[config.mk]
export PLATFORM = asap7
export DESIGN_NAME = odd_sample_buffer_flat
export DESIGN_NICKNAME = d
export VERILOG_FILES = /design/src/rtl/odd_pkg.sv /design/src/rtl/odd_sample_buffer_if.sv /design/src/rtl/odd_fifo.sv /design/src/rtl/odd_sample_buffer.sv /design/src/flat_wrapper.sv
export SDC_FILE = /design/constraint.sdc
export NUM_CORES = 1
export LEC_CHECK = 0
export BUFFER_PORTS_ARGS = -buffer_cell BUFx2_ASAP7_75t_R
export CORE_AREA = 1.2 1.2 8.1 15
export CORNER = BC
export CTS_BUF_LIST = BUFx8_ASAP7_75t_R BUFx16f_ASAP7_75t_R
export DETAILED_ROUTE_END_ITERATION = 16
export DIE_AREA = 0 0 9.3 16.2
export GPL_TIMING_DRIVEN = 0
export HOLD_SLACK_MARGIN = 5.0
export PLACE_DENSITY = 0.91
export SLEW_MARGIN = 30
export SYNTH_ARGS = -nofsm -noshare
export SYNTH_HDL_FRONTEND = slang
export SYNTH_HIERARCHICAL = 1
export SYNTH_MINIMUM_KEEP_SIZE = 0
export SYNTH_SLANG_ARGS = --single-unit
[constraint.sdc]
# times in ps, capacitances in fF
create_clock -name clk -period 350 [get_ports clk]
set_input_delay 87.5 -clock clk [delete_from_list [all_inputs] [get_ports clk]]
set_output_delay 87.5 -clock clk [all_outputs]
set_load 0.5 [all_outputs]
[src/rtl/odd_pkg.sv]
// odd_pkg: shared sample width, default accept range and the odd-in-range qualifier
// Contents: SAMPLE_W, sample_t, LO_DEF/HI_DEF, is_odd_in_range(value, lo, hi)
package odd_pkg;
  localparam int SAMPLE_W = 7;
  typedef logic [SAMPLE_W-1:0] sample_t;
  localparam sample_t LO_DEF = 7'd34;
  localparam sample_t HI_DEF = 7'd65;
  function automatic logic is_odd_in_range(sample_t value, sample_t lo, sample_t hi);
    return value[0] && value >= lo && value <= hi;
  endfunction
endpackage

[src/rtl/odd_sample_buffer_if.sv]
// odd_sample_buffer_if: sample input stream plus valid/ready output port
// Signals: in_valid, in_data (producer -> buffer); out_valid, out_data, out_ready (buffer <-> consumer)
// Modports: master drives samples and out_ready, slave is the buffer
interface odd_sample_buffer_if;
  import odd_pkg::*;
  logic in_valid;
  sample_t in_data;
  logic out_valid;
  logic out_ready;
  sample_t out_data;
  modport master(output in_valid, in_data, out_ready, input out_valid, out_data);
  modport slave(input in_valid, in_data, out_ready, output out_valid, out_data);
endinterface

[src/rtl/odd_fifo.sv]
// odd_fifo: synchronous first-word-fall-through FIFO with wrap-bit pointers
// Ports: clk, rst (sync, active-high), push/wdata in, pop in, rdata out (0 when empty), full, empty
// Caller must not push when full without a same-cycle pop, nor pop when empty.
module odd_fifo #(
  parameter int DEPTH = 8,
  parameter int W = 7
) (
  input  logic         clk,
  input  logic         rst,
  input  logic         push,
  input  logic         pop,
  input  logic [W-1:0] wdata,
  output logic [W-1:0] rdata,
  output logic         full,
  output logic         empty
);
  localparam int AW = $clog2(DEPTH);
  logic [W-1:0] mem [DEPTH];
  logic [AW:0] wptr, rptr;
  assign empty = wptr == rptr;
  assign full = wptr[AW] != rptr[AW] && wptr[AW-1:0] == rptr[AW-1:0];
  assign rdata = empty ? '0 : mem[rptr[AW-1:0]];
  always_ff @(posedge clk) begin
    if (rst) begin
      wptr <= '0;
      rptr <= '0;
    end else begin
      if (push) wptr <= wptr + (AW+1)'(1);
      if (pop) rptr <= rptr + (AW+1)'(1);
    end
  end
  always_ff @(posedge clk) if (push) mem[wptr[AW-1:0]] <= wdata;
endmodule

[src/rtl/odd_sample_buffer.sv]
// odd_sample_buffer: qualifies odd in-range samples, queues them in a FWFT FIFO, keeps quality stats
// Ports: clk, rst (sync, active-high), bus (odd_sample_buffer_if.slave),
//        acc_cnt/rej_cnt/drop_cnt (saturating), drop_flag (sticky), min_val/max_val of accepted samples
// Build option: ODD_BUF_STATS_EN builds counters and min/max; otherwise those outputs are tied to 0.
module odd_sample_buffer import odd_pkg::*; #(
  parameter sample_t LO = LO_DEF,
  parameter sample_t HI = HI_DEF,
  parameter int DEPTH = 8,
  parameter int CNT_W = 16
) (
  input  logic             clk,
  input  logic             rst,
  odd_sample_buffer_if.slave bus,
  output logic [CNT_W-1:0] acc_cnt,
  output logic [CNT_W-1:0] rej_cnt,
  output logic [CNT_W-1:0] drop_cnt,
  output logic             drop_flag,
  output sample_t          min_val,
  output sample_t          max_val
);
  logic qual, push, pop, full, empty, drop;
  sample_t head;
  assign qual = bus.in_valid && is_odd_in_range(bus.in_data, LO, HI);
  // out_valid comes from registered pointers only, so pop never loops back into out_valid
  assign pop = !empty && bus.out_ready;
  assign push = qual && (!full || pop);
  assign drop = qual && full && !pop;
  assign bus.out_valid = !empty;
  assign bus.out_data = head;
  odd_fifo #(.DEPTH(DEPTH), .W(SAMPLE_W)) u_fifo (
    .clk(clk),
    .rst(rst),
    .push(push),
    .pop(pop),
    .wdata(bus.in_data),
    .rdata(head),
    .full(full),
    .empty(empty)
  );
  always_ff @(posedge clk) begin
    if (rst) drop_flag <= 1'b0;
    else if (drop) drop_flag <= 1'b1;
  end
`ifdef ODD_BUF_STATS_EN
  always_ff @(posedge clk) begin
    if (rst) begin
      acc_cnt <= '0;
      rej_cnt <= '0;
      drop_cnt <= '0;
      min_val <= '1;
      max_val <= '0;
    end else begin
      if (push && !(&acc_cnt)) acc_cnt <= acc_cnt + CNT_W'(1);
      if (bus.in_valid && !qual && !(&rej_cnt)) rej_cnt <= rej_cnt + CNT_W'(1);
      if (drop && !(&drop_cnt)) drop_cnt <= drop_cnt + CNT_W'(1);
      if (push) begin
        min_val <= bus.in_data < min_val ? bus.in_data : min_val;
        max_val <= bus.in_data > max_val ? bus.in_data : max_val;
      end
    end
  end
`else
  assign acc_cnt = '0;
  assign rej_cnt = '0;
  assign drop_cnt = '0;
  assign min_val = '0;
  assign max_val = '0;
`endif
endmodule

[src/flat_wrapper.sv]
// flat-port wrapper written by rule: the top's interface ports become plain ports
module odd_sample_buffer_flat import odd_pkg::*;
#(
  parameter sample_t LO = LO_DEF,
  parameter sample_t HI = HI_DEF,
  parameter int DEPTH = 8,
  parameter int CNT_W = 16
)
  (clk, rst, acc_cnt, rej_cnt, drop_cnt, drop_flag, min_val, max_val, bus_in_valid, bus_in_data, bus_out_ready, bus_out_valid, bus_out_data);
  odd_sample_buffer_if bus_i ();
  input  logic clk;
  input  logic rst;
  output logic [CNT_W-1:0] acc_cnt;
  output logic [CNT_W-1:0] rej_cnt;
  output logic [CNT_W-1:0] drop_cnt;
  output logic drop_flag;
  output sample_t min_val;
  output sample_t max_val;
  input wire logic [$bits(bus_i.in_valid)-1:0] bus_in_valid;
  input wire logic [$bits(bus_i.in_data)-1:0] bus_in_data;
  input wire logic [$bits(bus_i.out_ready)-1:0] bus_out_ready;
  output wire logic [$bits(bus_i.out_valid)-1:0] bus_out_valid;
  output wire logic [$bits(bus_i.out_data)-1:0] bus_out_data;
  assign bus_i.in_valid = bus_in_valid;
  assign bus_i.in_data = bus_in_data;
  assign bus_i.out_ready = bus_out_ready;
  assign bus_out_valid = bus_i.out_valid;
  assign bus_out_data = bus_i.out_data;
  odd_sample_buffer #(.LO(LO), .HI(HI), .DEPTH(DEPTH), .CNT_W(CNT_W)) u_core (.clk(clk), .rst(rst), .bus(bus_i), .acc_cnt(acc_cnt), .rej_cnt(rej_cnt), .drop_cnt(drop_cnt), .drop_flag(drop_flag), .min_val(min_val), .max_val(max_val));
endmodule
[asap7_excerpts/config.mk]
# Some lines of asap7/config.mk
# A value set with ?= is a default, which the design's own settings replace.
export DONT_USE_CELLS          = *x1p*_ASAP7* *xp*_ASAP7*
export DONT_USE_CELLS          += SDF* ICG*
export IO_PLACER_H             ?= M4
export IO_PLACER_V             ?= M5
export MIN_ROUTING_LAYER       ?= M2
export MIN_CLK_ROUTING_LAYER   ?= M4
export MAX_ROUTING_LAYER       ?= M7
[asap7_excerpts/tech.lef]
# Some lines of asap7/lef/asap7_tech_1x_201209.lef
LAYER M2
  TYPE ROUTING ;
  DIRECTION HORIZONTAL ;
  WIDTH 0.018 ;
  PITCH 0.045 0.036 ;
END M2
LAYER M3
  TYPE ROUTING ;
  DIRECTION VERTICAL ;
  PITCH 0.036 ;
  WIDTH 0.018 ;
END M3
LAYER M4
  TYPE ROUTING ;
  DIRECTION HORIZONTAL ;
  PITCH 0.048 ;
  WIDTH 0.024 ;
END M4
LAYER M5
  TYPE ROUTING ;
  DIRECTION VERTICAL ;
  PITCH 0.048 ;
  WIDTH 0.024 ;
END M5
LAYER M6
  TYPE ROUTING ;
  DIRECTION HORIZONTAL ;
  PITCH 0.064 ;
  WIDTH 0.032 ;
END M6
LAYER M7
  TYPE ROUTING ;
  DIRECTION VERTICAL ;
  PITCH 0.064 ;
  WIDTH 0.032 ;
  TYPE ROUTING ;
  DIRECTION VERTICAL ;
END M7
# Some lines of asap7/lef/asap7sc7p5t_28_R_1x_220121a.lef
SITE asap7sc7p5t
  CLASS CORE ;
  SIZE 0.054 BY 0.270 ;
END asap7sc7p5t
[asap7_excerpts/setRC.tcl]
# Some lines of asap7/setRC.tcl
# kohm/um and fF/um, for estimates until the routed wires are extracted.
set_layer_rc -layer M2 -resistance 4.62311E-02 -capacitance 1.84542E-01
set_layer_rc -layer M3 -resistance 3.63251E-02 -capacitance 1.53955E-01
set_layer_rc -layer M4 -resistance 2.03083E-02 -capacitance 1.89434E-01
set_layer_rc -layer M5 -resistance 1.93005E-02 -capacitance 1.71593E-01
set_layer_rc -layer M6 -resistance 1.18619E-02 -capacitance 1.76146E-01
set_layer_rc -layer M7 -resistance 1.25311E-02 -capacitance 1.47030E-01
set_wire_rc -signal -resistance 3.23151E-02 -capacitance 1.73323E-01
set_wire_rc -clock -resistance 5.13971E-02 -capacitance 1.44549E-01
[asap7_excerpts/cells.lib]
/* An excerpt, not the whole library; the values are those that the flow read. Cells: for some kinds
   of gate, the type with the most instances after synthesis of the first run. Some cells of the
   worst setup path after layout of the first run are included. Some of that path's arcs have their
   delay table, in full. Of an arc's conditions, only those that set its delay on the path are kept.
   Units and nominal conditions, the same in each file, are given once. Everything else is left out.
   */
/* asap7/lib/NLDM/asap7sc7p5t_INVBUF_RVT_FF_nldm_220122.lib.gz */
library (asap7sc7p5t_INVBUF_RVT_FF_nldm_211120) {
  delay_model : table_lookup;
  capacitive_load_unit (1,ff);
  leakage_power_unit : "1pW";
  time_unit : "1ps";
  voltage_unit : "1V";
  nom_temperature : 0;
  nom_voltage : 0.77;
  operating_conditions (PVT_0P77V_0C) {
    process : 1;
    temperature : 0;
    voltage : 0.77;
  }
  cell (BUFx2_ASAP7_75t_R) {
    area : 0.0729;
    leakage_power () {
      value : 86.9786;
    }
    pin (Y) {
      direction : output;
      function : "A";
    }
    pin (A) {
      direction : input;
      capacitance : 0.577042;
      rise_capacitance : 0.577042;
      fall_capacitance : 0.576706;
    }
  }
}
/* asap7/lib/NLDM/asap7sc7p5t_OA_RVT_FF_nldm_211120.lib.gz */
library (asap7sc7p5t_OA_RVT_FF_nldm_211120) {
  lu_table_template (delay_template_7x7_x1) {
    variable_1 : input_net_transition;
    variable_2 : total_output_net_capacitance;
  }
  cell (OA21x2_ASAP7_75t_R) {
    area : 0.10206;
    leakage_power () {
      value : 118.393;
    }
    pin (Y) {
      direction : output;
      function : "(A1 * B) + (A2 * B)";
      timing () {
        related_pin : "B";
        timing_sense : positive_unate;
        timing_type : combinational;
        when : "(A1 * !A2)";
        cell_rise (delay_template_7x7_x1) {
          index_1 ("5, 10, 20, 40, 80, 160, 320");
          index_2 ("1.44, 2.88, 5.76, 11.52, 23.04, 46.08, 92.16");
          values ( \
            "16.2206, 18.7715, 23.1502, 31.1067, 46.4611, 76.8978, 137.659", \
            "17.1387, 19.688, 24.067, 32.0298, 47.3849, 77.8255, 138.587", \
            "18.9316, 21.4773, 25.8598, 33.8223, 49.1643, 79.6105, 140.368", \
            "21.713, 24.3251, 28.7729, 36.8195, 52.1936, 82.6403, 143.418", \
            "25.7161, 28.3808, 32.8934, 40.9589, 56.4464, 86.9932, 147.727", \
            "31.0501, 33.8855, 38.5195, 46.6284, 62.1785, 92.6434, 153.608", \
            "37.5161, 40.666, 45.6937, 54.1401, 69.7116, 100.244, 161.192" \
          );
        }
      }
    }
    pin (A1) {
      direction : input;
      capacitance : 0.618357;
      rise_capacitance : 0.61012;
      fall_capacitance : 0.618357;
    }
    pin (A2) {
      direction : input;
      capacitance : 0.64849;
      rise_capacitance : 0.64849;
      fall_capacitance : 0.648421;
    }
    pin (B) {
      direction : input;
      capacitance : 0.636321;
      rise_capacitance : 0.636321;
      fall_capacitance : 0.629252;
    }
  }
}
/* asap7/lib/NLDM/asap7sc7p5t_SIMPLE_RVT_FF_nldm_211120.lib.gz */
library (asap7sc7p5t_SIMPLE_RVT_FF_nldm_250407) {
  lu_table_template (delay_template_7x7) {
    variable_1 : input_net_transition;
    variable_2 : total_output_net_capacitance;
  }
  cell (AND3x1_ASAP7_75t_R) {
    area : 0.08748;
    pin (Y) {
      direction : output;
      function : "(A * B * C)";
      timing () {
        related_pin : "C";
        timing_sense : positive_unate;
        timing_type : combinational;
        cell_fall (delay_template_7x7) {
          index_1 ("5, 10, 20, 40, 80, 160, 320");
          index_2 ("0.72, 1.44, 2.88, 5.76, 11.52, 23.04, 46.08");
          values ( \
            "11.4215, 13.3751, 16.9057, 23.6723, 37.0274, 63.6743, 116.904", \
            "13.1027, 15.0537, 18.5917, 25.3606, 38.7264, 65.3638, 118.613", \
            "15.9746, 17.9579, 21.5274, 28.2997, 41.6746, 68.3109, 121.508", \
            "20.0091, 22.0642, 25.6933, 32.5355, 45.9396, 72.5796, 125.792", \
            "25.5281, 27.711, 31.4229, 38.2771, 51.6962, 78.3985, 131.616", \
            "33.1798, 35.5966, 39.5165, 46.4319, 59.8208, 86.5019, 139.816", \
            "44.1841, 46.9954, 51.2825, 58.402, 71.8316, 98.5371, 151.861" \
          );
        }
      }
    }
    pin (A) {
      direction : input;
      capacitance : 0.653322;
      rise_capacitance : 0.652422;
      fall_capacitance : 0.653322;
    }
    pin (B) {
      direction : input;
      capacitance : 0.612447;
      rise_capacitance : 0.612447;
      fall_capacitance : 0.601276;
    }
    pin (C) {
      direction : input;
      capacitance : 0.645417;
      rise_capacitance : 0.645417;
      fall_capacitance : 0.633478;
    }
  }
  cell (NAND2x1_ASAP7_75t_R) {
    area : 0.08748;
    cell_leakage_power : 73.0228;
    leakage_power () {
      value : 73.0228;
    }
    pin (Y) {
      direction : output;
      function : "(!A) + (!B)";
      timing () {
        related_pin : "B";
        timing_sense : negative_unate;
        timing_type : combinational;
        cell_rise (delay_template_7x7) {
          index_1 ("5, 10, 20, 40, 80, 160, 320");
          index_2 ("0.72, 1.44, 2.88, 5.76, 11.52, 23.04, 46.08");
          values ( \
            "6.22961, 8.31209, 12.2772, 19.9626, 35.14, 65.3641, 125.764", \
            "7.80387, 9.91639, 13.8902, 21.6295, 36.8554, 67.1283, 127.512", \
            "10.0462, 12.84, 17.2648, 25.0184, 40.2995, 70.6058, 131.058", \
            "13.3297, 16.99, 22.7989, 31.8865, 47.2529, 77.6117, 138.115", \
            "18.2496, 23.0692, 30.6842, 42.7136, 61.0688, 91.7357, 152.261", \
            "25.8527, 32.0535, 42.1948, 58.0262, 82.2779, 119.461, 180.477", \
            "38.1517, 46.3585, 59.5284, 80.5217, 112.785, 161.697, 236.168" \
          );
        }
      }
    }
    pin (A) {
      direction : input;
      capacitance : 1.07898;
      rise_capacitance : 1.07898;
      fall_capacitance : 1.04531;
    }
    pin (B) {
      direction : input;
      capacitance : 1.08055;
      rise_capacitance : 1.07894;
      fall_capacitance : 1.08055;
    }
  }
}
/* asap7/lib/NLDM/asap7sc7p5t_SEQ_RVT_FF_nldm_220123.lib */
library (asap7sc7p5t_SEQ_RVT_FF_nldm_220123) {
  cell (DFFHQNx1_ASAP7_75t_R) {
    area : 0.2916;
    leakage_power () {
      value : 150.698;
    }
    pin (QN) {
      direction : output;
      function : "IQN";
    }
    pin (CLK) {
      direction : input;
      capacitance : 0.52201;
      rise_capacitance : 0.517449;
      fall_capacitance : 0.52201;
    }
    pin (D) {
      direction : input;
      capacitance : 0.62135;
      rise_capacitance : 0.62135;
      fall_capacitance : 0.619256;
    }
    ff (IQN,IQNN) {
      clocked_on : "CLK";
      next_state : "!D";
    }
  }
}
**Word-level counts from Yosys, hierarchy flattened**

Memory sizes are Yosys's and may differ from the RTL's. A register that Yosys moved wholly into a read port is not among the register bits.
Cells that the tools add are included.

- Output and inout bits: 71
- Memories kept: 1
- Register bits after elaboration: 9
- Logic and storage cells: 28
- Memory bits (writable): 56
- Bits of input ports: 11

Memory list:

| memory | words | width | read ports | clocked after memory_dff | wr ports | RTL line | RTL |
|---|---|---|---|---|---|---|---|
| u_core.u_fifo.mem | 8 | 7 | 1 | 1 | 1 | odd_fifo.sv:18 | `logic [W-1:0] mem [DEPTH];` |

- Equality and inequality tests: 3
- Multiplexer cells: 5
- $lt $le $gt $ge: 2
- Add/subtract/negate cells: 2
- Reduce and logical (&&, ||, !) cells: 12

Operator list:

| operator | count |
|---|---|
| 4-bit by 1-bit adder with 4-bit output, second input constant | 2 |
| 1-bit logical AND | 8 |
| 7-bit by 6-bit greater-or-equal comparator with 1-bit output, second input constant | 1 |
| 7-bit <= comparator, second input constant | 1 |
| 7-bit two-way mux | 1 |
| 3-bit two-way mux | 2 |
| 4-bit equality test | 1 |
| 3-bit equality test | 1 |
| 1-bit zero test | 3 |
| 1-bit two-way mux | 2 |
| 1-bit logical OR | 1 |
| 1-bit inequality test | 1 |

**Longest topological paths before layout**

Gate-level depths: netlist of the first run.

- Word-level depth: 7
- Depth in mapped cells: 13

**By module**

The synthesis of the first run kept the hierarchy.

Modules (own cells, without submodules):

| module | area an instance (sq um) | cells an instance | instances | sequential area each (sq um) |
|---|---|---|---|---|
| odd_fifo | 44.382 | 324 | 1 | 19.537 |
| odd_sample_buffer | 6.109 | 80 | 1 | 0.292 |

**Worst setup path after synthesis of the first run**

OpenSTA, ideal clock, no wires.

- Path kind: reg2reg
- Start: register u_core.u_fifo.wptr[0]
- End: memory u_core.u_fifo.mem[7][4]
- Slack: 63.2 ps
- Buffers on the path: 3
- Stages on the path, launching flop included: 14
- Data arrival time: 271.7 ps
- Cells stage by stage: DFFHQNx1 BUFx6f XNOR2x2 AND3x1 NAND2x1 INVx1 OAI21x1 AND4x2 INVx1 OR4x1 BUFx6f BUFx6f NAND2x1 OA21x2

- Cells in the longest elaborated chain, start to end: 7
- Elaborated cells between the ends (all ways): 10
- Those cells by class: eq/ne (2); mux (2); reduce/logical (6)

RTL lines:

| element | RTL line | RTL |
|---|---|---|
| from (decl) | odd_fifo.sv:19 | `logic [AW:0] wptr, rptr;` |
| from (signal assigned) | odd_fifo.sv:28 | `if (push) wptr <= wptr + (AW+1)'(1);` |
| 4-bit equality test | odd_fifo.sv:20 | `assign empty = wptr == rptr;` |
| named net u_core.empty | odd_sample_buffer.sv:21 | `logic qual, push, pop, full, empty, drop;` |
| 1-bit zero test | odd_sample_buffer.sv:25 | `assign pop = !empty && bus.out_ready;` |
| 1-bit logical AND | odd_sample_buffer.sv:25 |  |
| 1-bit logical OR | odd_sample_buffer.sv:26 | `assign push = qual && (!full \|\| pop);` |
| 1-bit logical AND | odd_sample_buffer.sv:26 |  |
| named net u_core.push | odd_sample_buffer.sv:21 |  |
| 1-bit two-way mux | odd_fifo.sv:32 | `always_ff @(posedge clk) if (push) mem[wptr[AW-1:0]] <= wdata;` |
| 1-bit two-way mux (implied by the code) | odd_fifo.sv:32 |  |
| to (decl) | odd_fifo.sv:18 |  |

The timed path passes the listed nets, and every way through them passes these cells.

**Final worst setup path of the first run**

- Start: register u_core.u_fifo.wptr[0]
- End: memory u_core.u_fifo.mem[6][5]

Same word-level chain as after synthesis.

**The excerpt's cells in the synthesized netlist of the first run**

Instances and area:

| library cell | count | total area (sq um) |
|---|---|---|
| NAND2x1 | 104 | 9.098 |
| DFFHQNx1 | 68 | 19.829 |
| BUFx2 | 62 | 4.520 |
| OA21x2 | 50 | 5.103 |
| AND3x1 | 9 | 0.787 |
| other types (21) | 111 | 11.154 |
| all cells | 404 | 50.491 |

**Slew, load and delay along the final worst setup path of the first run**

Loads are pin plus wire capacitance. Wire resistance can move a delay away from a plain table lookup.

- Path kind: reg2reg
- Launch clock arrival: 39.7 ps

Arc by arc:

| library cell | pins | transitions | input wire delay (ps) | input slew (ps) | fanout | load (fF) | cell delay (ps) |
|---|---|---|---|---|---|---|---|
| DFFHQNx1 | CLK to QN | rise to rise | 0.0 | 11.2 | 1 | 1.72 | 39.9 |
| BUFx6f | A to Y | rise to rise | 0.2 | 19.2 | 10 | 10.01 | 18.6 |
| XNOR2x2 | B to Y | rise to fall | 0.5 | 14.3 | 1 | 0.74 | 25.3 |
| AND3x1 | C to Y | fall to fall | 0.1 | 7.3 | 2 | 1.97 | 15.3 |
| NAND2x1 | B to Y | fall to rise | 0.2 | 12.4 | 8 | 6.08 | 22.9 |
| INVx1 | A to Y | rise to fall | 0.2 | 42.3 | 3 | 2.77 | 18.4 |
| OAI21x1 | A1 to Y | fall to rise | 0.2 | 23.5 | 1 | 0.70 | 12.2 |
| AND4x2 | D to Y | rise to rise | 0.0 | 14.0 | 6 | 5.56 | 35.2 |
| INVx1 | A to Y | rise to fall | 0.5 | 25.5 | 4 | 3.36 | 16.6 |
| OR4x2 | A to Y | fall to fall | 0.2 | 22.4 | 5 | 6.91 | 41.9 |
| BUFx6f | A to Y | fall to fall | 1.3 | 27.9 | 10 | 9.83 | 21.1 |
| NAND2x1 | B to Y | fall to rise | 1.8 | 14.5 | 1 | 0.91 | 9.4 |
| OA21x2 | B to Y | rise to rise | 0.1 | 14.0 | 1 | 0.83 | 16.8 |

- Data arrival time: 338.7 ps
- Data required time: 382.2 ps
- Slack: 43.5 ps

==> metrics, run 1 <==
DRT Wirelength 1.048 mm; mapped cell area ~50 um^2; via density per instance around 5.7; worst rel slew slack a little under nine tenths; total power between 0.7 and 0.8 mW; Synth area leader DFFHQNx1; DR vias approximately 3.4k; post-synthesis cell type count 26; Yosys warnings 34; RSZ-0062 raised after global routing no; Mapped Cells roughly 400; post-cts hold buffer count 0; CTS buffer count 9; commonest non-fill, non-tap cells in the layout NAND2x1, BUFx2, DFFHQNx1; Design Area, Final around 60 um^2; post-synth top area share slightly below 40%; row cnt 50; area share of fa/ha/maj cells after synthesis 0%; Clock Latency Late Sink ~40 ps; hpwl dp roughly 800 um; largest family of logic cells by synthesized area simple AND/OR/NAND/NOR gates; gpl congestion a little under 0.5; Multi-input gate area approximately 23 um^2; fin. max-slew vios 0; status finished clean; CP Class register to register; CTS H-Tree Depth 3; # resized after CTS 0; register area share after synthesis between 30% and 40%; TritonRoute pass-1 iters 3; TritonCTS Sinks about 70; DR WL/cell about 1.7 um; core area about 93 um^2; placed instance area between 50 and 60 um^2; compound-gate portion of the synthesized area 17.38%; HP Class register to register; ranking of synthesized cells by area DFFHQNx1, NAND2x1, OA21x2, BUFx2, AO33x2; Die ar. 150.7 um^2; Max-Cap Viols 0; die width between 9 and 10 um; die height 16.20 um; Max Freq 3.262 GHz; worst vdd ir about 2.9 mV; Final Core Density 65.01%; Hold Vio Cnt, Final 0; Slew @ Worst Pin approximately 47 ps; Overflow after GRT 0; Leakage 41.66 nW; Initial Utilization a little over half; PD cells about 12000 mW/mm^2; Tmin final between 300 and 400 ps; Final #Nets between 500 and 600; commonest non-fill, non-tap cell in the layout NAND2x1; worst-path fanout max 10; Final period util 87.58%; Final setup viols 0; xor and xnor fraction of the mapped netlist area under 10%; Simple-Gate Fraction of Synth Area 26.62%; Arr. time, crit path around 340 ps; Fill cells 490; largest net degree at the start of global routing 12; Setup Buffers After CTS 0; clock tree buffer depth 2; share of cells above drive strength 1 about 41%; WHS about 45 ps; first-pass GRT wire length between 1.5 and 2 mm; clock root buffer BUFx8; Seq. cell area just under 20 um^2; GRT Overall Usage between 8 and 9%; Port Buffers 19; clock skew a little over 2 ps; drt drc 0; Worst-path clk slew roughly 11 ps; CP startpoint kind register; setup TNS 0 ps; TritonCTS clock tree done; crit path capture type register; #FFs+latches synth about 70; Ports 82; Worst EP required ~380 ps; initial drt markers 27; number of global-route vias before repair 3355; antenna-violating nets left 0; Avg Synthesized Cell Area between 0.1 and 0.15 um^2; diode count 0; Area Growth Syn to Fin 19.20%
## metal layers
layer  global-route usage [%]  wire length (um)
M7                          0                 0
M4                      3.305                94
M2                      14.54               332
M3                      20.65               591
M6                          0                 0
M5                      2.545                29
## flip-flops by register name, summed over array words and instances (netlist names), named ones only
name                cells
u_core/u_fifo/mem      56
u_core/u_fifo/rptr      4
u_core/u_fifo/wptr      4
u_core/drop_flag        1
## per-stage QoR
| stage | setup WS, ps | cells |
|---|---|---|
| after CTS | 46.66 | 600 |
| after detailed placement | 26.09 | 584 |
| after floorplan | 63.23 | 465 |
| after global routing | 35.52 | 600 |
| final | 43.48 | 600 |
| after global placement | 28.17 | 584 |
## worst paths after layout
check,endpoint,slack (ps),cells after the start,startpoint
max reg2reg,u_core/u_fifo/mem[6][5],43,12,u_core/u_fifo/wptr[0]
min,u_core/drop_flag,45,2,u_core/drop_flag
max,u_core/u_fifo/mem[6][5],43,12,u_core/u_fifo/wptr[0]
min reg2reg,u_core/drop_flag,45,2,u_core/drop_flag
## Yosys cell counts
master	number
OR3x2	3
OR3x1	2
OAI21x1	1
TIELOx1	1
AND4x2	3
XOR2x2	2
INVx2	2
OR4x2	2
INVx4	1
AO33x2	14
AND3x1	9
NOR2x1	17
OR2x2	1
NAND2x1	104
OA21x2	50
XNOR2x2	5
INVx1	13
DFFHQNx1	68
AND2x2	7
BUFx2	62
BUFx6f	8
BUFx4f	1
OR4x1	3
AO32x1	1
AO21x1	16
BUFx3	8
## area by class of cell
cell class / count / share of cell area (%)
clock inverters: 2 / 0.2180
repair buffers: 19 / 2.301
multi-input cells: 240 / 38.78
well taps: 100 / 4.845
inverters: 16 / 1.284
flip-flops and latches: 68 / 32.95
tie cells: 62 / 4.506
plain buffers: 79 / 10.80
clock buffers: 14 / 4.312
## cell families after synthesis
group | after synthesis
compound gates | 82
xor+xnor | 7
buf+inv | 95
flops | 68
other cells | 1
simple gates | 151
## worst max-delay path, cell delays in order, from the launching register on
cell and delay, ps:
DFFHQNx1 40, BUFx6f 19, XNOR2x2 25, AND3x1 15, NAND2x1 23, INVx1 18
OAI21x1 12, AND4x2 35, INVx1 17, OR4x2 42, BUFx6f 21, NAND2x1 9
OA21x2 17
## power breakdown
part / leakage [nW] / switching [mW] / internal, mW
clock network: 2.39 / 0.110 / 0.195
logic: 30.1 / 0.0476 / 0.0573
registers: 9.21 / 0.0141 / 0.319
No activity file was read; power rests on OpenSTA's default activity.
==> run 2, diff against run 1 <==
PLACE_DENSITY = 0.85   (was 0.91)
==> run 2 against run 1 <==
Effect of this change: sequential power about the same; clock-buffer cell count down 2; first-iteration DRC count up 93%; routed wire length down 2.5%; cell area down 0.73%; sequential share of layout area up 0.24 points; via count down 1.6%; worst setup slack worse by 2.2 ps; sequential cell count unchanged; critical endpoint is now u_core/u_fifo/mem[7][5]; largest cell class unchanged; highest routed layer unchanged.
==> metrics, run 2 (synthesis results as in run 1) <==
DRT Wirelength about 1.0 mm; initial drt markers 52; core area around 93 um^2; Multi-input gate area about 23 um^2; Setup Buffers After CTS 0; GRT Overall Usage approximately 8.5%; RSZ-0062 raised after global routing no; diode count 0; Max-Cap Viols 0; clock skew between 2 and 3 ps; Final setup viols 0; CP bufs+invs 5; DR vias roughly 3.4k; die width approximately 9.3 um; Arr. time, crit path approximately 340 ps; total power roughly 0.70 mW; Overflow after GRT 0; worst rel slew slack 86.12%; Final Core Density between 60% and 70%; post-cts hold buffer count 0; via density per instance between 5 and 6; Initial Utilization between 50 and 60%; Area Growth Syn to Fin 18.34%; Max Freq between 3 and 4 GHz; die height around 16 um; clock tree buffer depth 2; WHS around 46 ps; worst vdd ir around 2.6 mV; fin. max-slew vios 0; Slew @ Worst Pin about 44 ps; drt drc 0; Ports 82; Worst EP required about 380 ps; share of cells above drive strength 1 around two fifths; Worst-path clk slew between 10 and 15 ps; Leakage just over 40 nW; CP Class register to register; slowest cell delay on critical path slightly below 40 ps; Seq. cell area a little under 20 um^2; Final #Nets 506; Largest register FFs 56; largest net degree at the start of global routing 11; post-route insts no fill 600; Worst Min Path Start u_core/drop_flag; gpl congestion between 0.5 and 0.6; PD cells roughly 12000 mW/mm^2; crit path capture type register; CP startpoint kind register; CP Cell Sequence BUFx6f -> XNOR2x2 -> AND3x1 -> NAND2x1 -> INVx1 -> OAI21x1 -> AND4x2 -> INVx1 -> OR4x1 -> BUFx6f -> BUFx6f -> NAND2x1 -> OA21x2; Fill cells slightly below 500; row cnt 50; Tmin final 308.7 ps; CTS buffer count 9; slowest CP cell DFFHQNx1; number of global-route vias before repair 3357; TritonCTS Sinks 68; worst r2r src u_core/u_fifo/wptr[0]; CTS H-Tree Depth 3; worst-path fanout max 10; antenna-violating nets left 0; placed instance area between 50 and 60 um^2; Clock Latency Late Sink between 40 and 50 ps; commonest non-fill, non-tap cells in the layout NAND2x1, BUFx2, DFFHQNx1; TritonCTS clock tree done; hpwl dp around 770 um; Cells after DPL roughly 580; Final period util roughly nine tenths; Design Area, Final 59.75 um^2; HP Class register to register; Critical Path Source u_core/u_fifo/wptr[0]; first-pass GRT wire length approximately 1.6 mm; Die ar. between 150 and 200 um^2; commonest non-fill, non-tap cell in the layout NAND2x1; final worst setup slack 41.31 ps; CP delay by family, top simple AND/OR/NAND/NOR gates; Port Buffers 19; DR WL/cell ~1.7 um; Hold Vio Cnt, Final 0; setup TNS 0 ps; TritonRoute pass-1 iters 4; critical path's most frequent cell BUFx6f; clock root buffer BUFx8; # resized after CTS 0; worst slack, placed around 25 ps; status finished clean
run 2: cell types whose count changed in the layout (fill, tap and decap cells not counted):
cell	previous run	this run
BUFx8	13	12
INVx1	13	16
INVx3	1	0
BUFx16f	1	0
run 2: tightest hold or removal path, delay by kind of cell (launching register included):
family	cells	cell delay, ps
buffers and inverters	1	8
DFF	1	35
AOI/OAI and AO/OA	1	15
run 2: worst paths after layout:
check | depth (start not counted) | end | slack [ps]
worst max-delay path | 13 | u_core/u_fifo/mem[7][5] | 41
worst max register to register | 13 | u_core/u_fifo/mem[7][5] | 41
worst min register to register | 2 | u_core/drop_flag | 46
worst min-delay path | 2 | u_core/drop_flag | 46
run 2: final cells by class:
class | count | area share (%)
multi-input cells | 240 | 39.07
repair buffers | 19 | 2.318
flip-flops and latches | 68 | 33.19
clock buffers | 12 | 3.514
plain buffers | 79 | 10.88
inverters | 16 | 1.293
tie cells | 62 | 4.539
well taps | 100 | 4.880
clock inverters | 4 | 0.3172
run 2: power by group:
part	leakage (nW)	total, mW	switching [mW]	internal, mW
Sequential	9.21	0.333	0.0140	0.319
Combinational	30.1	0.103	0.0461	0.0573
Clock	1.91	0.262	0.105	0.157
run 2: per-layer routing:
metal  wire length [um]  vias to the layer above  part of all wire [%]  GRT usage, %
M6                    0                        0                     0             0
M5                   36                        0                   3.5         3.358
M4                   80                       38                   7.8         2.767
M2                  345                     1748                    34         14.87
M1                    -                     1395                     -             -
M3                  559                      187                    55         19.76
M7                    0                        -                     0             0
==> run 3, diff against run 2 <==
CORE_AREA = 1.2 1.2 8.5 15.8   (was 1.2 1.2 8.1 15)
DIE_AREA = 0 0 9.7 17   (was 0 0 9.3 16.2)
PLACE_DENSITY = 0.78   (was 0.85)
==> run 3 against run 2 <==
Effect of this change: power shrank 2.0%; hold slack lost 1.6 ps; cell area is essentially flat; core utilization shrank 6.8 points; sequential power is essentially flat; global-route usage shrank 0.83 points; clock-buffer cell count shrank 1; sequential cell count is the same.
==> metrics, run 3 (synthesis results as in run 1) <==
gpl congestion 0.5194; Critical Path Source u_core/u_fifo/wptr[0]; setup TNS 0 ps; Final #Nets around 500; fin. max-slew vios 0; Hold Vio Cnt, Final 0; diode count 0; Final period util between 80 and 90%; TritonCTS clock tree done; placed instance area 57.63 um^2; reg-to-reg endpoint u_core/u_fifo/mem[3][5]; CP Class register to register; FF-to-FF path depth 12; worst-path fanout max 10; CTS H-Tree Depth 3; Seq. cell area slightly below 20 um^2; DR WL/cell about 1.7 um; HP Class register to register; worst rel slew slack between 80% and 90%; clock tree buffer depth 2; top layer in use M5; Max-Cap Viols 0; Slew @ Worst Pin 44.64 ps; Area Growth Syn to Fin 18.36%; Multi-input gate area ~23 um^2; worst r2r src u_core/u_fifo/wptr[0]; Initial Utilization about half; commonest non-fill, non-tap cell in the layout NAND2x1; Final setup viols 0; worst vdd ir between 3 and 4 mV; post-route insts no fill between 600 and 700; RSZ-0062 raised after global routing no; M4 wire length a little under 80 um; status finished clean; clock root buffer BUFx8; initial drt markers 70; # resized after CTS 0; first-pass GRT wire length ~1.6 mm; row cnt 53; routed length on M2 roughly 360 um; Cells after DPL 590; antenna-violating nets left 0; PD cells 11450 mW/mm^2; Overflow after GRT 0; Worst EP required roughly 380 ps; Critical Path End u_core/u_fifo/mem[3][5]; Leakage ~41 nW; Tmin final approximately 310 ps; number of global-route vias before repair 3332; Largest register FFs 56; GRT Overall Usage between 7 and 8%; Die ar. between 150 and 200 um^2; commonest non-fill, non-tap cells in the layout NAND2x1, BUFx2, DFFHQNx1; via density per instance about 5.6; Setup Buffers After CTS 0; DR vias approximately 3.4k; clock skew ~1.8 ps; share of cells above drive strength 1 approximately two fifths; slowest cell delay on critical path 42 ps; post-cts hold buffer count 0; crit path capture type register; Max Freq between 3 and 4 GHz; drt drc 0; WHS roughly 45 ps; M3 wire length 552 um; CTS buffer count 9; Arr. time, crit path about 340 ps; DRT Wirelength roughly 1 mm; TritonCTS Sinks a little under 70; slowest CP cell OR4x2; Design Area, Final about 60 um^2; Fill cells 560; Clock Latency Late Sink ~40 ps; Port Buffers 19; CP startpoint kind register; flop-to-flop setup slack 44 ps; Ports 82; CP Cell Sequence BUFx6f -> XNOR2x2 -> AND3x1 -> NAND2x1 -> INVx1 -> OAI21x1 -> AND4x2 -> INVx1 -> OR4x2 -> BUFx6f -> NAND2x1 -> OA21x2; largest net degree at the start of global routing 11; TritonRoute pass-1 iters 4; die width approximately 9.7 um; core area approximately 100 um^2; Worst-path clk slew about 11 ps; hpwl dp around 780 um; die height 17 um
==> run 3: cell count changes in the layout (fill, tap and decap cells not counted) <==
cell / delta
INVx2: +1
INVx1: -1
BUFx8: -1
==> run 3: cell type report <==
class	instances	share of cell area [%]
Timing Repair Buffer	19	2.318
Tap cell	106	5.172
Clock buffer	11	3.220
Multi-Input combinational cell	240	39.06
Clock inverter	4	0.3415
Sequential cell	68	33.18
Buffer	79	10.88
Tie cell	62	4.538
Inverter	16	1.293
==> run 3: how the worst min path moves through the flow <==
| stage | startpoint | to | slack [ps] | depth (start not counted) |
|---|---|---|---|---|
| 2_1_floorplan | u_core/drop_flag | u_core/drop_flag | 43 | 2 |
| 3_3_place_gp | u_core/drop_flag | u_core/drop_flag | 44 | 2 |
| 3_5_place_dp | u_core/drop_flag | u_core/drop_flag | 43 | 2 |
| 4_1_cts | u_core/drop_flag | u_core/drop_flag | 44 | 2 |
| 5_1_grt | u_core/drop_flag | u_core/drop_flag | 47 | 2 |
| 6_report | u_core/drop_flag | u_core/drop_flag | 45 | 2 |
==> run 3: routing by layer <==
metal | GRT usage, % | vias to the layer above
M1 | - | 1394
M2 | 14.14 | 1787
M3 | 17.68 | 176
M4 | 2.427 | 31
M5 | 2.627 | 0
M6 | 0 | 0
M7 | 0 | -
==> run 3: critical path: cells and delay by family (launching register included) <==
kind                   cells  cell delay [ps]
AO/OA/AOI/OAI              2               28
AND/OR/NAND/NOR            5              124
buffers and inverters      4               74
XOR/XNOR                   1               26
flip-flops                 1               39
==> run 3: per-stage QoR <==
stage          setup slack, ps  util (%)  total power [mW]
2_1_floorplan            63.23         -            0.4249
3_3_place_gp             24.40     55.66            0.4428
3_5_place_dp             24.23     55.66            0.4439
4_1_cts                  46.63     57.72            0.6848
5_1_grt                  36.37     57.72            0.6990
6_report                 43.74     57.72            0.6843
==> run 3: power by group <==
| part | internal, mW | switching (mW) |
|---|---|---|
| clock | 0.144 | 0.104 |
| combinational | 0.0572 | 0.0459 |
| sequential | 0.319 | 0.0140 |
| total | 0.521 | 0.164 |
